<file path="src/rtl/pipeline_pkg.sv">
// Shared scoreboard constants and FSM state encoding for the ID-stage hazard unit.
package pipeline_pkg;
  localparam int NUM_REGS = 32;
  localparam int CNT_W    = 2;
  localparam int TIMEOUT  = 15;
  localparam int STALL_W  = 4;

  typedef enum logic [1:0] {
    ST_RUN   = 2'd0,
    ST_STALL = 2'd1,
    ST_FLUSH = 2'd2
  } state_e;
endpackage

</file>
<file path="src/rtl/pipeline_scoreboard_if.sv">
// Issue/retire/redirect inputs and pipeline steering outputs of the scoreboard.
interface pipeline_scoreboard_if;
  logic       issue_valid;
  logic [4:0] issue_rs;
  logic [4:0] issue_rt;
  logic       issue_uses_rt;
  logic [4:0] issue_rd;
  logic       issue_regwrite;
  logic       wb_valid;
  logic [4:0] wb_rd;
  logic       redirect;
  logic       PCWrite;
  logic       IF_ID_Write;
  logic       control;
  logic       IF_ID_flush;
  logic       stall_timeout;

  modport master (
    output issue_valid, issue_rs, issue_rt, issue_uses_rt, issue_rd, issue_regwrite,
    output wb_valid, wb_rd, redirect,
    input  PCWrite, IF_ID_Write, control, IF_ID_flush, stall_timeout
  );

  modport slave (
    input  issue_valid, issue_rs, issue_rt, issue_uses_rt, issue_rd, issue_regwrite,
    input  wb_valid, wb_rd, redirect,
    output PCWrite, IF_ID_Write, control, IF_ID_flush, stall_timeout
  );
endinterface

</file>
<file path="src/rtl/scoreboard_counters.sv">
// Per-register in-flight write counters (registers 1..31); r0 is never pending.
// SCOREBOARD_WB_BYPASS_EN: a last in-flight write retiring this cycle reads as not pending.
module scoreboard_counters
  import pipeline_pkg::*;
(
  input  logic                Clk,
  input  logic                Rst,
  input  logic                i_inc_en,
  input  logic [4:0]          i_inc_rd,
  input  logic                i_dec_en,
  input  logic [4:0]          i_dec_rd,
  output logic [NUM_REGS-1:0] o_pending,
  output logic [NUM_REGS-1:0] o_full
);

  assign o_pending[0] = 1'b0;
  assign o_full[0]    = 1'b0;

  for (genvar g = 1; g < NUM_REGS; g++) begin : g_reg
    logic [CNT_W-1:0] r_cnt;
    logic             w_inc;
    logic             w_dec;

    assign w_inc = i_inc_en && (i_inc_rd == 5'(g));
    assign w_dec = i_dec_en && (i_dec_rd == 5'(g));

    // Simultaneous issue and retire of the same register cancel out.
    always_ff @(posedge Clk or posedge Rst) begin
      if (Rst) begin
        r_cnt <= '0;
      end else if (w_inc && !w_dec) begin
        r_cnt <= r_cnt + 1'b1;
      end else if (w_dec && !w_inc && (r_cnt != '0)) begin
        r_cnt <= r_cnt - 1'b1;
      end
    end

`ifdef SCOREBOARD_WB_BYPASS_EN
    assign o_pending[g] = (r_cnt != '0) && !(w_dec && (r_cnt == CNT_W'(1)));
`else
    assign o_pending[g] = (r_cnt != '0);
`endif
    assign o_full[g] = &r_cnt;
  end

endmodule

</file>
<file path="src/rtl/pipeline_scoreboard.sv">
// ID-stage scoreboard: RAW/structural hazard detection, RUN/STALL/FLUSH steering, stall watchdog.
// Optional SCOREBOARD_WB_BYPASS_EN lets a retiring write resolve a hazard in the same cycle.
module pipeline_scoreboard
  import pipeline_pkg::*;
(
  input  logic                  Clk,
  input  logic                  Rst,
  pipeline_scoreboard_if.slave  bus
);

  state_e               r_state;
  logic [STALL_W-1:0]   r_stall_cnt;
  logic                 r_timeout;
  logic [NUM_REGS-1:0]  w_pending;
  logic [NUM_REGS-1:0]  w_full;
  logic                 w_data_haz;
  logic                 w_struct_haz;
  logic                 w_hazard;
  logic                 w_inc_en;
  logic [STALL_W-1:0]   w_stall_nxt;

  assign w_data_haz   = bus.issue_valid &&
                        (w_pending[bus.issue_rs] || (bus.issue_uses_rt && w_pending[bus.issue_rt]));
  assign w_struct_haz = bus.issue_valid && bus.issue_regwrite && w_full[bus.issue_rd];
  assign w_hazard     = w_data_haz || w_struct_haz;
  assign w_inc_en     = (r_state == ST_RUN) && bus.issue_valid && bus.issue_regwrite && !w_hazard;
  assign w_stall_nxt  = (&r_stall_cnt) ? r_stall_cnt : r_stall_cnt + 1'b1;

  scoreboard_counters u_counters (
    .Clk       (Clk),
    .Rst       (Rst),
    .i_inc_en  (w_inc_en),
    .i_inc_rd  (bus.issue_rd),
    .i_dec_en  (bus.wb_valid),
    .i_dec_rd  (bus.wb_rd),
    .o_pending (w_pending),
    .o_full    (w_full)
  );

  // Redirect is only honoured in RUN; the stall counter runs only while STALL persists.
  always_ff @(posedge Clk or posedge Rst) begin
    if (Rst) begin
      r_state     <= ST_RUN;
      r_stall_cnt <= '0;
      r_timeout   <= 1'b0;
    end else begin
      r_stall_cnt <= '0;
      unique case (r_state)
        ST_RUN: begin
          if (bus.redirect)  r_state <= ST_FLUSH;
          else if (w_hazard) r_state <= ST_STALL;
        end
        ST_STALL: begin
          if (!w_hazard) begin
            r_state <= ST_RUN;
          end else begin
            r_stall_cnt <= w_stall_nxt;
            if (w_stall_nxt == STALL_W'(TIMEOUT)) r_timeout <= 1'b1;
          end
        end
        ST_FLUSH: r_state <= ST_RUN;
        default:  r_state <= ST_RUN;
      endcase
    end
  end

  // Steering follows state and the live hazard so the first hazard cycle already stalls.
  always_comb begin
    bus.PCWrite     = 1'b1;
    bus.IF_ID_Write = 1'b1;
    bus.control     = 1'b1;
    bus.IF_ID_flush = 1'b0;
    unique case (r_state)
      ST_RUN: begin
        if (w_hazard) begin
          bus.PCWrite     = 1'b0;
          bus.IF_ID_Write = 1'b0;
          bus.control     = 1'b0;
        end
      end
      ST_STALL: begin
        bus.PCWrite     = 1'b0;
        bus.IF_ID_Write = 1'b0;
        bus.control     = 1'b0;
      end
      ST_FLUSH: begin
        bus.IF_ID_Write = 1'b0;
        bus.control     = 1'b0;
        bus.IF_ID_flush = 1'b1;
      end
      default: ;
    endcase
  end

  assign bus.stall_timeout = r_timeout;

endmodule

</file>
<file path="src/flat_wrapper.sv">
// flat-port wrapper written by rule: the top's interface ports become plain ports
module pipeline_scoreboard_flat import pipeline_pkg::*;
  (Clk, Rst, bus_issue_valid, bus_issue_rs, bus_issue_rt, bus_issue_uses_rt, bus_issue_rd, bus_issue_regwrite, bus_wb_valid, bus_wb_rd, bus_redirect, bus_PCWrite, bus_IF_ID_Write, bus_control, bus_IF_ID_flush, bus_stall_timeout);
  pipeline_scoreboard_if bus_i ();
  input  logic Clk;
  input  logic Rst;
  input wire logic [$bits(bus_i.issue_valid)-1:0] bus_issue_valid;
  input wire logic [$bits(bus_i.issue_rs)-1:0] bus_issue_rs;
  input wire logic [$bits(bus_i.issue_rt)-1:0] bus_issue_rt;
  input wire logic [$bits(bus_i.issue_uses_rt)-1:0] bus_issue_uses_rt;
  input wire logic [$bits(bus_i.issue_rd)-1:0] bus_issue_rd;
  input wire logic [$bits(bus_i.issue_regwrite)-1:0] bus_issue_regwrite;
  input wire logic [$bits(bus_i.wb_valid)-1:0] bus_wb_valid;
  input wire logic [$bits(bus_i.wb_rd)-1:0] bus_wb_rd;
  input wire logic [$bits(bus_i.redirect)-1:0] bus_redirect;
  output wire logic [$bits(bus_i.PCWrite)-1:0] bus_PCWrite;
  output wire logic [$bits(bus_i.IF_ID_Write)-1:0] bus_IF_ID_Write;
  output wire logic [$bits(bus_i.control)-1:0] bus_control;
  output wire logic [$bits(bus_i.IF_ID_flush)-1:0] bus_IF_ID_flush;
  output wire logic [$bits(bus_i.stall_timeout)-1:0] bus_stall_timeout;
  assign bus_i.issue_valid = bus_issue_valid;
  assign bus_i.issue_rs = bus_issue_rs;
  assign bus_i.issue_rt = bus_issue_rt;
  assign bus_i.issue_uses_rt = bus_issue_uses_rt;
  assign bus_i.issue_rd = bus_issue_rd;
  assign bus_i.issue_regwrite = bus_issue_regwrite;
  assign bus_i.wb_valid = bus_wb_valid;
  assign bus_i.wb_rd = bus_wb_rd;
  assign bus_i.redirect = bus_redirect;
  assign bus_PCWrite = bus_i.PCWrite;
  assign bus_IF_ID_Write = bus_i.IF_ID_Write;
  assign bus_control = bus_i.control;
  assign bus_IF_ID_flush = bus_i.IF_ID_flush;
  assign bus_stall_timeout = bus_i.stall_timeout;
  pipeline_scoreboard u_core (.Clk(Clk), .Rst(Rst), .bus(bus_i));
endmodule
</file>
<file path="config.mk">
export PLATFORM = ihp-sg13g2
export DESIGN_NAME = pipeline_scoreboard_flat
export DESIGN_NICKNAME = d
export VERILOG_FILES = /design/src/rtl/pipeline_pkg.sv /design/src/rtl/pipeline_scoreboard_if.sv /design/src/rtl/scoreboard_counters.sv /design/src/rtl/pipeline_scoreboard.sv /design/src/flat_wrapper.sv
export SDC_FILE = /design/constraint.sdc
export NUM_CORES = 1
export LEC_CHECK = 0
export BUFFER_PORTS_ARGS = -buffer_cell sg13g2_buf_4
export CORE_MARGIN = 17
export CORE_UTILIZATION = 55
export CTS_CLUSTER_DIAMETER = 50
export DETAILED_ROUTE_END_ITERATION = 10
export GPL_ROUTABILITY_DRIVEN = 0
export PLACE_DENSITY = 0.82
export SLEW_MARGIN = 20
export SYNTH_ARGS = -nofsm -noshare
export SYNTH_HDL_FRONTEND = slang
export SYNTH_HIERARCHICAL = 1
export SYNTH_SLANG_ARGS = --single-unit
</file>
<file path="constraint.sdc">
create_clock -name Clk -period 2.73 [get_ports Clk]
set_clock_uncertainty 0.15 [all_clocks]
set_input_delay 0.546 -clock Clk [delete_from_list [all_inputs] [get_ports Clk]]
set_output_delay 0.546 -clock Clk [all_outputs]
set_load 0.03 [all_outputs]
</file>
* After elaboration in Yosys (flattened, before gate mapping)
Cells that the tools add are included.
** Word-level totals
- Input bits :: 27
- Output and inout bits :: 5
- Register bits after elaboration :: 69
- Word-level logic and storage cells :: 571
** Cells by class
- Mux-type cells :: 79
- Eq/ne operators :: 67
- Add/sub/neg operators :: 63
- Reductions and logical operators :: 325
- $lt $le $gt $ge :: 3
** Operators by type and width (number)
- $logic_and 1x1->1 :: 162
- $eq 5x5->1 const B :: 32
- $mux 2 :: 65
- $reduce_bool 2->1 :: 62
- $eq 5x4->1 const B :: 16
- $reduce_and 2->1 :: 32
- $logic_not 1->1 :: 63
- $add 2x1->2 const B :: 31
- $sub 2x1->2 const B :: 31
- $eq 5x3->1 const B :: 8
- $eq 5x2->1 const B :: 4
- $lt 5x6->1 const B :: 3
- $bmux 1 s5 :: 3
- $mux 4 :: 3
- $eq 5x1->1 const B :: 2
- $mux 1 :: 5
- $add 4x1->4 const B :: 1
- $eq 4x4->1 const B :: 1
- $pmux 1 s2 :: 2
- $pmux 2 s2 :: 1
- $reduce_and 4->1 :: 1
- $ne 3x2->1 const B :: 1
- $reduce_and 3->1 :: 1
- $eq 2x1->1 const B :: 1
- other kinds (5) :: 6

* Longest topological paths before layout
- Word-level depth :: 15
- Mapped depth :: 15
- Gate-level depth less buffers :: 12

* By module
The synthesis kept the hierarchy.
** Modules (own cells, without submodules)
- scoreboard_counters :: area an instance 8499.3 µm², cells an instance 584, seq. area each 3037.3 µm², times used 1
- pipeline_scoreboard :: area an instance 2204.5 µm², cells an instance 118, seq. area each 342.9 µm², times used 1

* Worst setup path after synthesis
OpenSTA, ideal clock, no wires.
- Path type :: input-to-reg
- Start point :: in bus_issue_rt[1]
- End point :: reg u_core.u_counters.g_reg[2].r_cnt[0]
- Data required time :: 2.452 ns
- Buffers on the path :: 4
- Setup time :: 0.128 ns
- Stages :: 14
- Path slack :: 0.160 ns
- Arrival time :: 2.292 ns
- Cells stage by stage :: buf_4 mux4_1 mux4_1 mux2_1 and3_1 a221oi_1 buf_2 and4_1 nand2b_2 buf_8 buf_16 or3_2 xnor2_1 a22oi_1
** On the way
- Longest elaborated chain between the ends :: 13
- Elaborated cells between the ends (all ways) :: 15
- Those cells by class :: mux: 3; reduce/logical: 12
** RTL lines
- start: declaration :: line flat_wrapper.sv:9 : input wire logic [$bits(bus_i.issue_rt)-1:0] bus_issue_rt;
- $bmux 1 s5 (*) :: line pipeline_scoreboard.sv:23 : (w_pending[bus.issue_rs] || (bus.issue_uses_rt && w_pending[bus.issue_rt]));
- $mux 1 (not written as such) (*) :: line pipeline_scoreboard.sv:23
- $logic_and 1x1->1 (*) :: line pipeline_scoreboard.sv:23
- $logic_or 1x1->1 (*) :: line pipeline_scoreboard.sv:23
- $logic_and 1x1->1 (*) :: line pipeline_scoreboard.sv:22 : assign w_data_haz = bus.issue_valid &&
- $logic_or 1x1->1 (*) :: line pipeline_scoreboard.sv:25 : assign w_hazard = w_data_haz || w_struct_haz;
- $logic_not 1->1 (*) :: line pipeline_scoreboard.sv:26 : assign w_inc_en = (r_state == ST_RUN) && bus.issue_valid && bus.issue_regwrite && !w_hazard;
- $logic_and 1x1->1 (*) :: line pipeline_scoreboard.sv:26
- named net u_core.w_inc_en :: line pipeline_scoreboard.sv:19 : logic w_inc_en;
- $logic_and 1x1->1 (*) :: line scoreboard_counters.sv:24 : assign w_inc = i_inc_en && (i_inc_rd == 5'(g));
- $logic_not 1->1 :: line scoreboard_counters.sv:33 : end else if (w_dec && !w_inc && (r_cnt != '0)) begin
- $logic_and 1x1->1 (2 in series) :: line scoreboard_counters.sv:33
- $reduce_bool 2->1 (no source line)
- end signal: assignment :: line scoreboard_counters.sv:32 : r_cnt <= r_cnt + 1'b1;
- end signal: assignment :: line scoreboard_counters.sv:34 : r_cnt <= r_cnt - 1'b1;
- end: declaration :: line scoreboard_counters.sv:20 : logic [CNT_W-1:0] r_cnt;
Mark *: on every way through the listed nets, which the timed path passes. The rest lies on a longest branch. The select of a mux whose other input is x is not followed.
A chain may end at the register's enable or synchronous reset.

* Worst setup path after layout
- Start point :: in bus_issue_rd[0]
- End point :: out bus_IF_ID_Write
** On the way
- Longest elaborated chain between the ends :: 6
** RTL lines
- start: declaration :: line flat_wrapper.sv:11 : input wire logic [$bits(bus_i.issue_rd)-1:0] bus_issue_rd;
- $bmux 1 s5 :: line pipeline_scoreboard.sv:24 : assign w_struct_haz = bus.issue_valid && bus.issue_regwrite && w_full[bus.issue_rd];
- $mux 1 (not written as such) :: line pipeline_scoreboard.sv:24
- $logic_and 1x1->1 :: line pipeline_scoreboard.sv:24
- $logic_or 1x1->1 :: line pipeline_scoreboard.sv:25
- $mux 1 :: line pipeline_scoreboard.sv:75 : if (w_hazard) begin
- $pmux 1 s2 :: line pipeline_scoreboard.sv:73 : unique case (r_state)
- end: declaration :: line flat_wrapper.sv:17 : output wire logic [$bits(bus_i.IF_ID_Write)-1:0] bus_IF_ID_Write;
Every way passes these cells. The select of a mux whose other input is x is not followed.

==> results.json <==
{
  "status": "finished, violations left",
  "failed_checks": "max-fanout violations",
  "synth-compound-area-share_pct": 16.4,
  "vias": 5633,
  "root_buffer": "buf_8",
  "fin_ws_ps": 131,
  "core_area_um2": 18900,
  "grt_setup_unrepaired": "false",
  "clock_path_buffers": 2,
  "vdd_ir_drop_max_mv": 6.16,
  "synth_cell_type_count": 37,
  "ys_ff_latch": 69,
  "avgSynthCellArea_um2": 15.2,
  "hold_viol": 0,
  "insertion_delay_ps": 300,
  "grt_max_degree": 17,
  "cts_tree": "built",
  "grt-ovfl-total": 0,
  "endpoint_kind": "output pin",
  "viasPerCell": 7.50,
  "min_period_ps": 2600,
  "dr.max_layer_used": "Metal4",
  "synthSimpleGateAreaFrac_pct": 26.6,
  "drc_errors": 0,
  "min_period_over_period_pct": 95.2,
  "die_h_um": 174,
  "clkPwrFrac_pct": 39.3,
  "synth_comb_area_leader": "simple AND/OR/NAND/NOR gates",
  "syn_area_um2": 10700,
  "fp.dieW_um": 174,
  "post-dp-hpwl_um": 18000,
  "die_area_um2": 30100,
  "nets": 769,
  "placedCellCount": 722,
  "synth_mux_area_share_pct": 10.3,
  "internal_power_w": 0.00256,
  "area_delta_synth_final_pct": 7.44,
  "route.metal3.wl_um": 9850,
  "grtUsageTotal_pct": 10.3,
  "antenna_found_initial": 0,
  "grt_pass1_wl_um": 35800,
  "grt_pass1_vias": 5284,
  "most-common-layout-cells": "dfrbpq_1 (69), inv_1 (68), a21oi_1 (63)",
  "drt_pass1_iterations": 5,
  "required_ps": 2030,
  "drv_slew": 0,
  "wl_metal2_um": 11300,
  "dp_slack_ps": -72.4,
  "slew_headroom_pct": 78.3,
  "critPathKind": "input pin to output pin",
  "r2r_setup_slack_ps": 190,
  "clk_pin_slew_ps": 30,
  "setup_violations": 0,
  "wl_metal4_um": 1710,
  "ios": 32,
  "avgRoutedWirePerCell_um": 30.4,
  "final_cells": 751,
  "endpoint": "bus_IF_ID_Write",
  "htreeDepth": 4,
  "initial_core_util_pct": 56.5,
  "critPathLaunchType": "input pin",
  "seq_power_share_pct": 47.4,
  "reg2reg_to": "u_core/u_counters/g_reg[26].r_cnt[1]$_DFFE_PP0P_",
  "worst_pin_slew_ps": 544,
  "io_buffers": 31,
  "drtAntennaViolNets": 0,
  "rr_startpoint": "u_core/u_counters/g_reg[16].r_cnt[0]$_DFFE_PP0P_",
  "yosysWarnings": 5,
  "worst-path-max-fanout": 8,
  "p_leak_nw": 534,
  "cap_violations": 0,
  "cp.arrival_ps": 1900,
  "drive_above_1_share_pct": 13.3,
  "drv_fanout": 1,
  "r2r_cells": 13,
  "min_path_type": "flop to flop",
  "initialDrtViolationCount": 435,
  "ys_seq_area_share_pct": 31.6,
  "tap_cells": 0,
  "cts.sinks": 69,
  "p_sw_share_pct": 20.7,
  "synth_xor_area_share_pct": 4.20,
  "p_switching_w": 0.000668,
  "pwr-share-comb_pct": 13.3,
  "critical_path.startpoint": "bus_issue_rd[0]",
  "fmax_mhz": 385,
  "numCtsBuffers": 17,
  "power_per_cell_area_nw_per_um2": 281,
  "final_common_cell": "dfrbpq_1",
  "netlist_instances": 702,
  "rows": 36,
  "diodes": 0,
  "routed_wl_um": 22800
}
[critical path, cell delays in order]
cell and delay, ps:
buf_4 110, buf_8 110, mux4_1 220, mux4_1 180
mux2_1 120, a221oi_1 190, buf_4 160, a21o_1 130
buf_4 120
[worst min-delay path by stage]
stage                                                           from                                          endpoint  cells past startpoint
floorplan           u_core/u_counters/g_reg[13].r_cnt[0]$_DFFE_PP0P_  u_core/u_counters/g_reg[13].r_cnt[0]$_DFFE_PP0P_                      1
global placement    u_core/u_counters/g_reg[28].r_cnt[0]$_DFFE_PP0P_  u_core/u_counters/g_reg[28].r_cnt[0]$_DFFE_PP0P_                      1
detailed placement  u_core/u_counters/g_reg[12].r_cnt[0]$_DFFE_PP0P_  u_core/u_counters/g_reg[12].r_cnt[0]$_DFFE_PP0P_                      1
CTS                  u_core/u_counters/g_reg[5].r_cnt[0]$_DFFE_PP0P_   u_core/u_counters/g_reg[5].r_cnt[0]$_DFFE_PP0P_                      1
global route         u_core/u_counters/g_reg[5].r_cnt[0]$_DFFE_PP0P_   u_core/u_counters/g_reg[5].r_cnt[0]$_DFFE_PP0P_                      1
finish               u_core/u_counters/g_reg[5].r_cnt[0]$_DFFE_PP0P_   u_core/u_counters/g_reg[5].r_cnt[0]$_DFFE_PP0P_                      1
[synthesized netlist by cell type, drive strengths merged]
cell,number,area (um^2)
o21ai,38,345
nand2,31,247
nor4,16,250
tielo,1,7.26
a221oi,32,464
or3,23,296
and3,4,50.8
nor2,51,392
a21oi,63,572
nand4,8,87.1
nor3,28,385
mux2,21,381
a21o,3,38.1
xnor2,31,450
and2,39,354
and4,3,43.5
or4,1,14.5
nand3,42,381
nand2b,12,120
nor2b,13,132
a22oi,31,336
buf,55,844
or2,11,99.8
dfrbpq,69,3380
mux4,19,724
inv,57,310
[through the flow]
stage	hold WS, ps	TNS, ps	power (W)	cell area [um^2]	util, %
global route	146	0	0.00333	11500	60.7
finish	128	0	0.00323	11500	60.7
detailed placement	122	-863	0.00196	10700	56.4
global placement	116	0	0.00193	10700	56.4
floorplan	106	0	0.00185	10700	-
CTS	131	0	0.00323	11500	60.6
[timing repair]
action	CTS	global route
setup buffers	0	1
resized for setup	0	3
endpoints found under the setup margin	0	3
hold buffers	0	0
[flip-flops by register name, summed over array words and instances (netlist names)]
| signal | count |
|---|---|
| u_core/r_stall_cnt | 4 |
| u_core/r_state | 2 |
| u_core/u_counters/g.r_cnt | 62 |
| u_core/bus.stall_timeout | 1 |
[power by group through the flow]
| stage | registers (W) | clock network (W) | logic, W |
|---|---|---|---|
| 2_1_floorplan | 0.00153 | 0 | 0.000322 |
| 4_1_cts | 0.00153 | 0.00128 | 0.000421 |
| 5_1_grt | 0.00154 | 0.00133 | 0.000464 |
| 3_3_place_gp | 0.00153 | 0 | 0.000400 |
| 3_5_place_dp | 0.00154 | 0 | 0.000417 |
| 6_report | 0.00153 | 0.00127 | 0.000429 |
[cell type report]
class / instances / area, um^2
fill: 970 / 7440
multi-input combinational: 520 / 6170
sequential: 69 / 3380
timing repair buffer: 75 / 820
clock buffer: 17 / 749
inverter: 57 / 310
clock inverter: 11 / 59.9
tie: 2 / 14.5
[logic make-up after synthesis]
kind of cell / after synthesis
buf+inv: 112
flops: 69
simple gates: 282
xor+xnor: 31
other cells: 1
mux: 40
compound gates: 167
[routing by layer]
| layer | global-route usage, % | up-vias |
|---|---|---|
| Metal5 | 0 | - |
| Metal2 | 27.2 | 2640 |
| Metal4 | 0.135 | 0 |
| Metal1 | - | 2691 |
| Metal3 | 15.2 | 302 |
No activity file was read; power rests on OpenSTA's default activity.
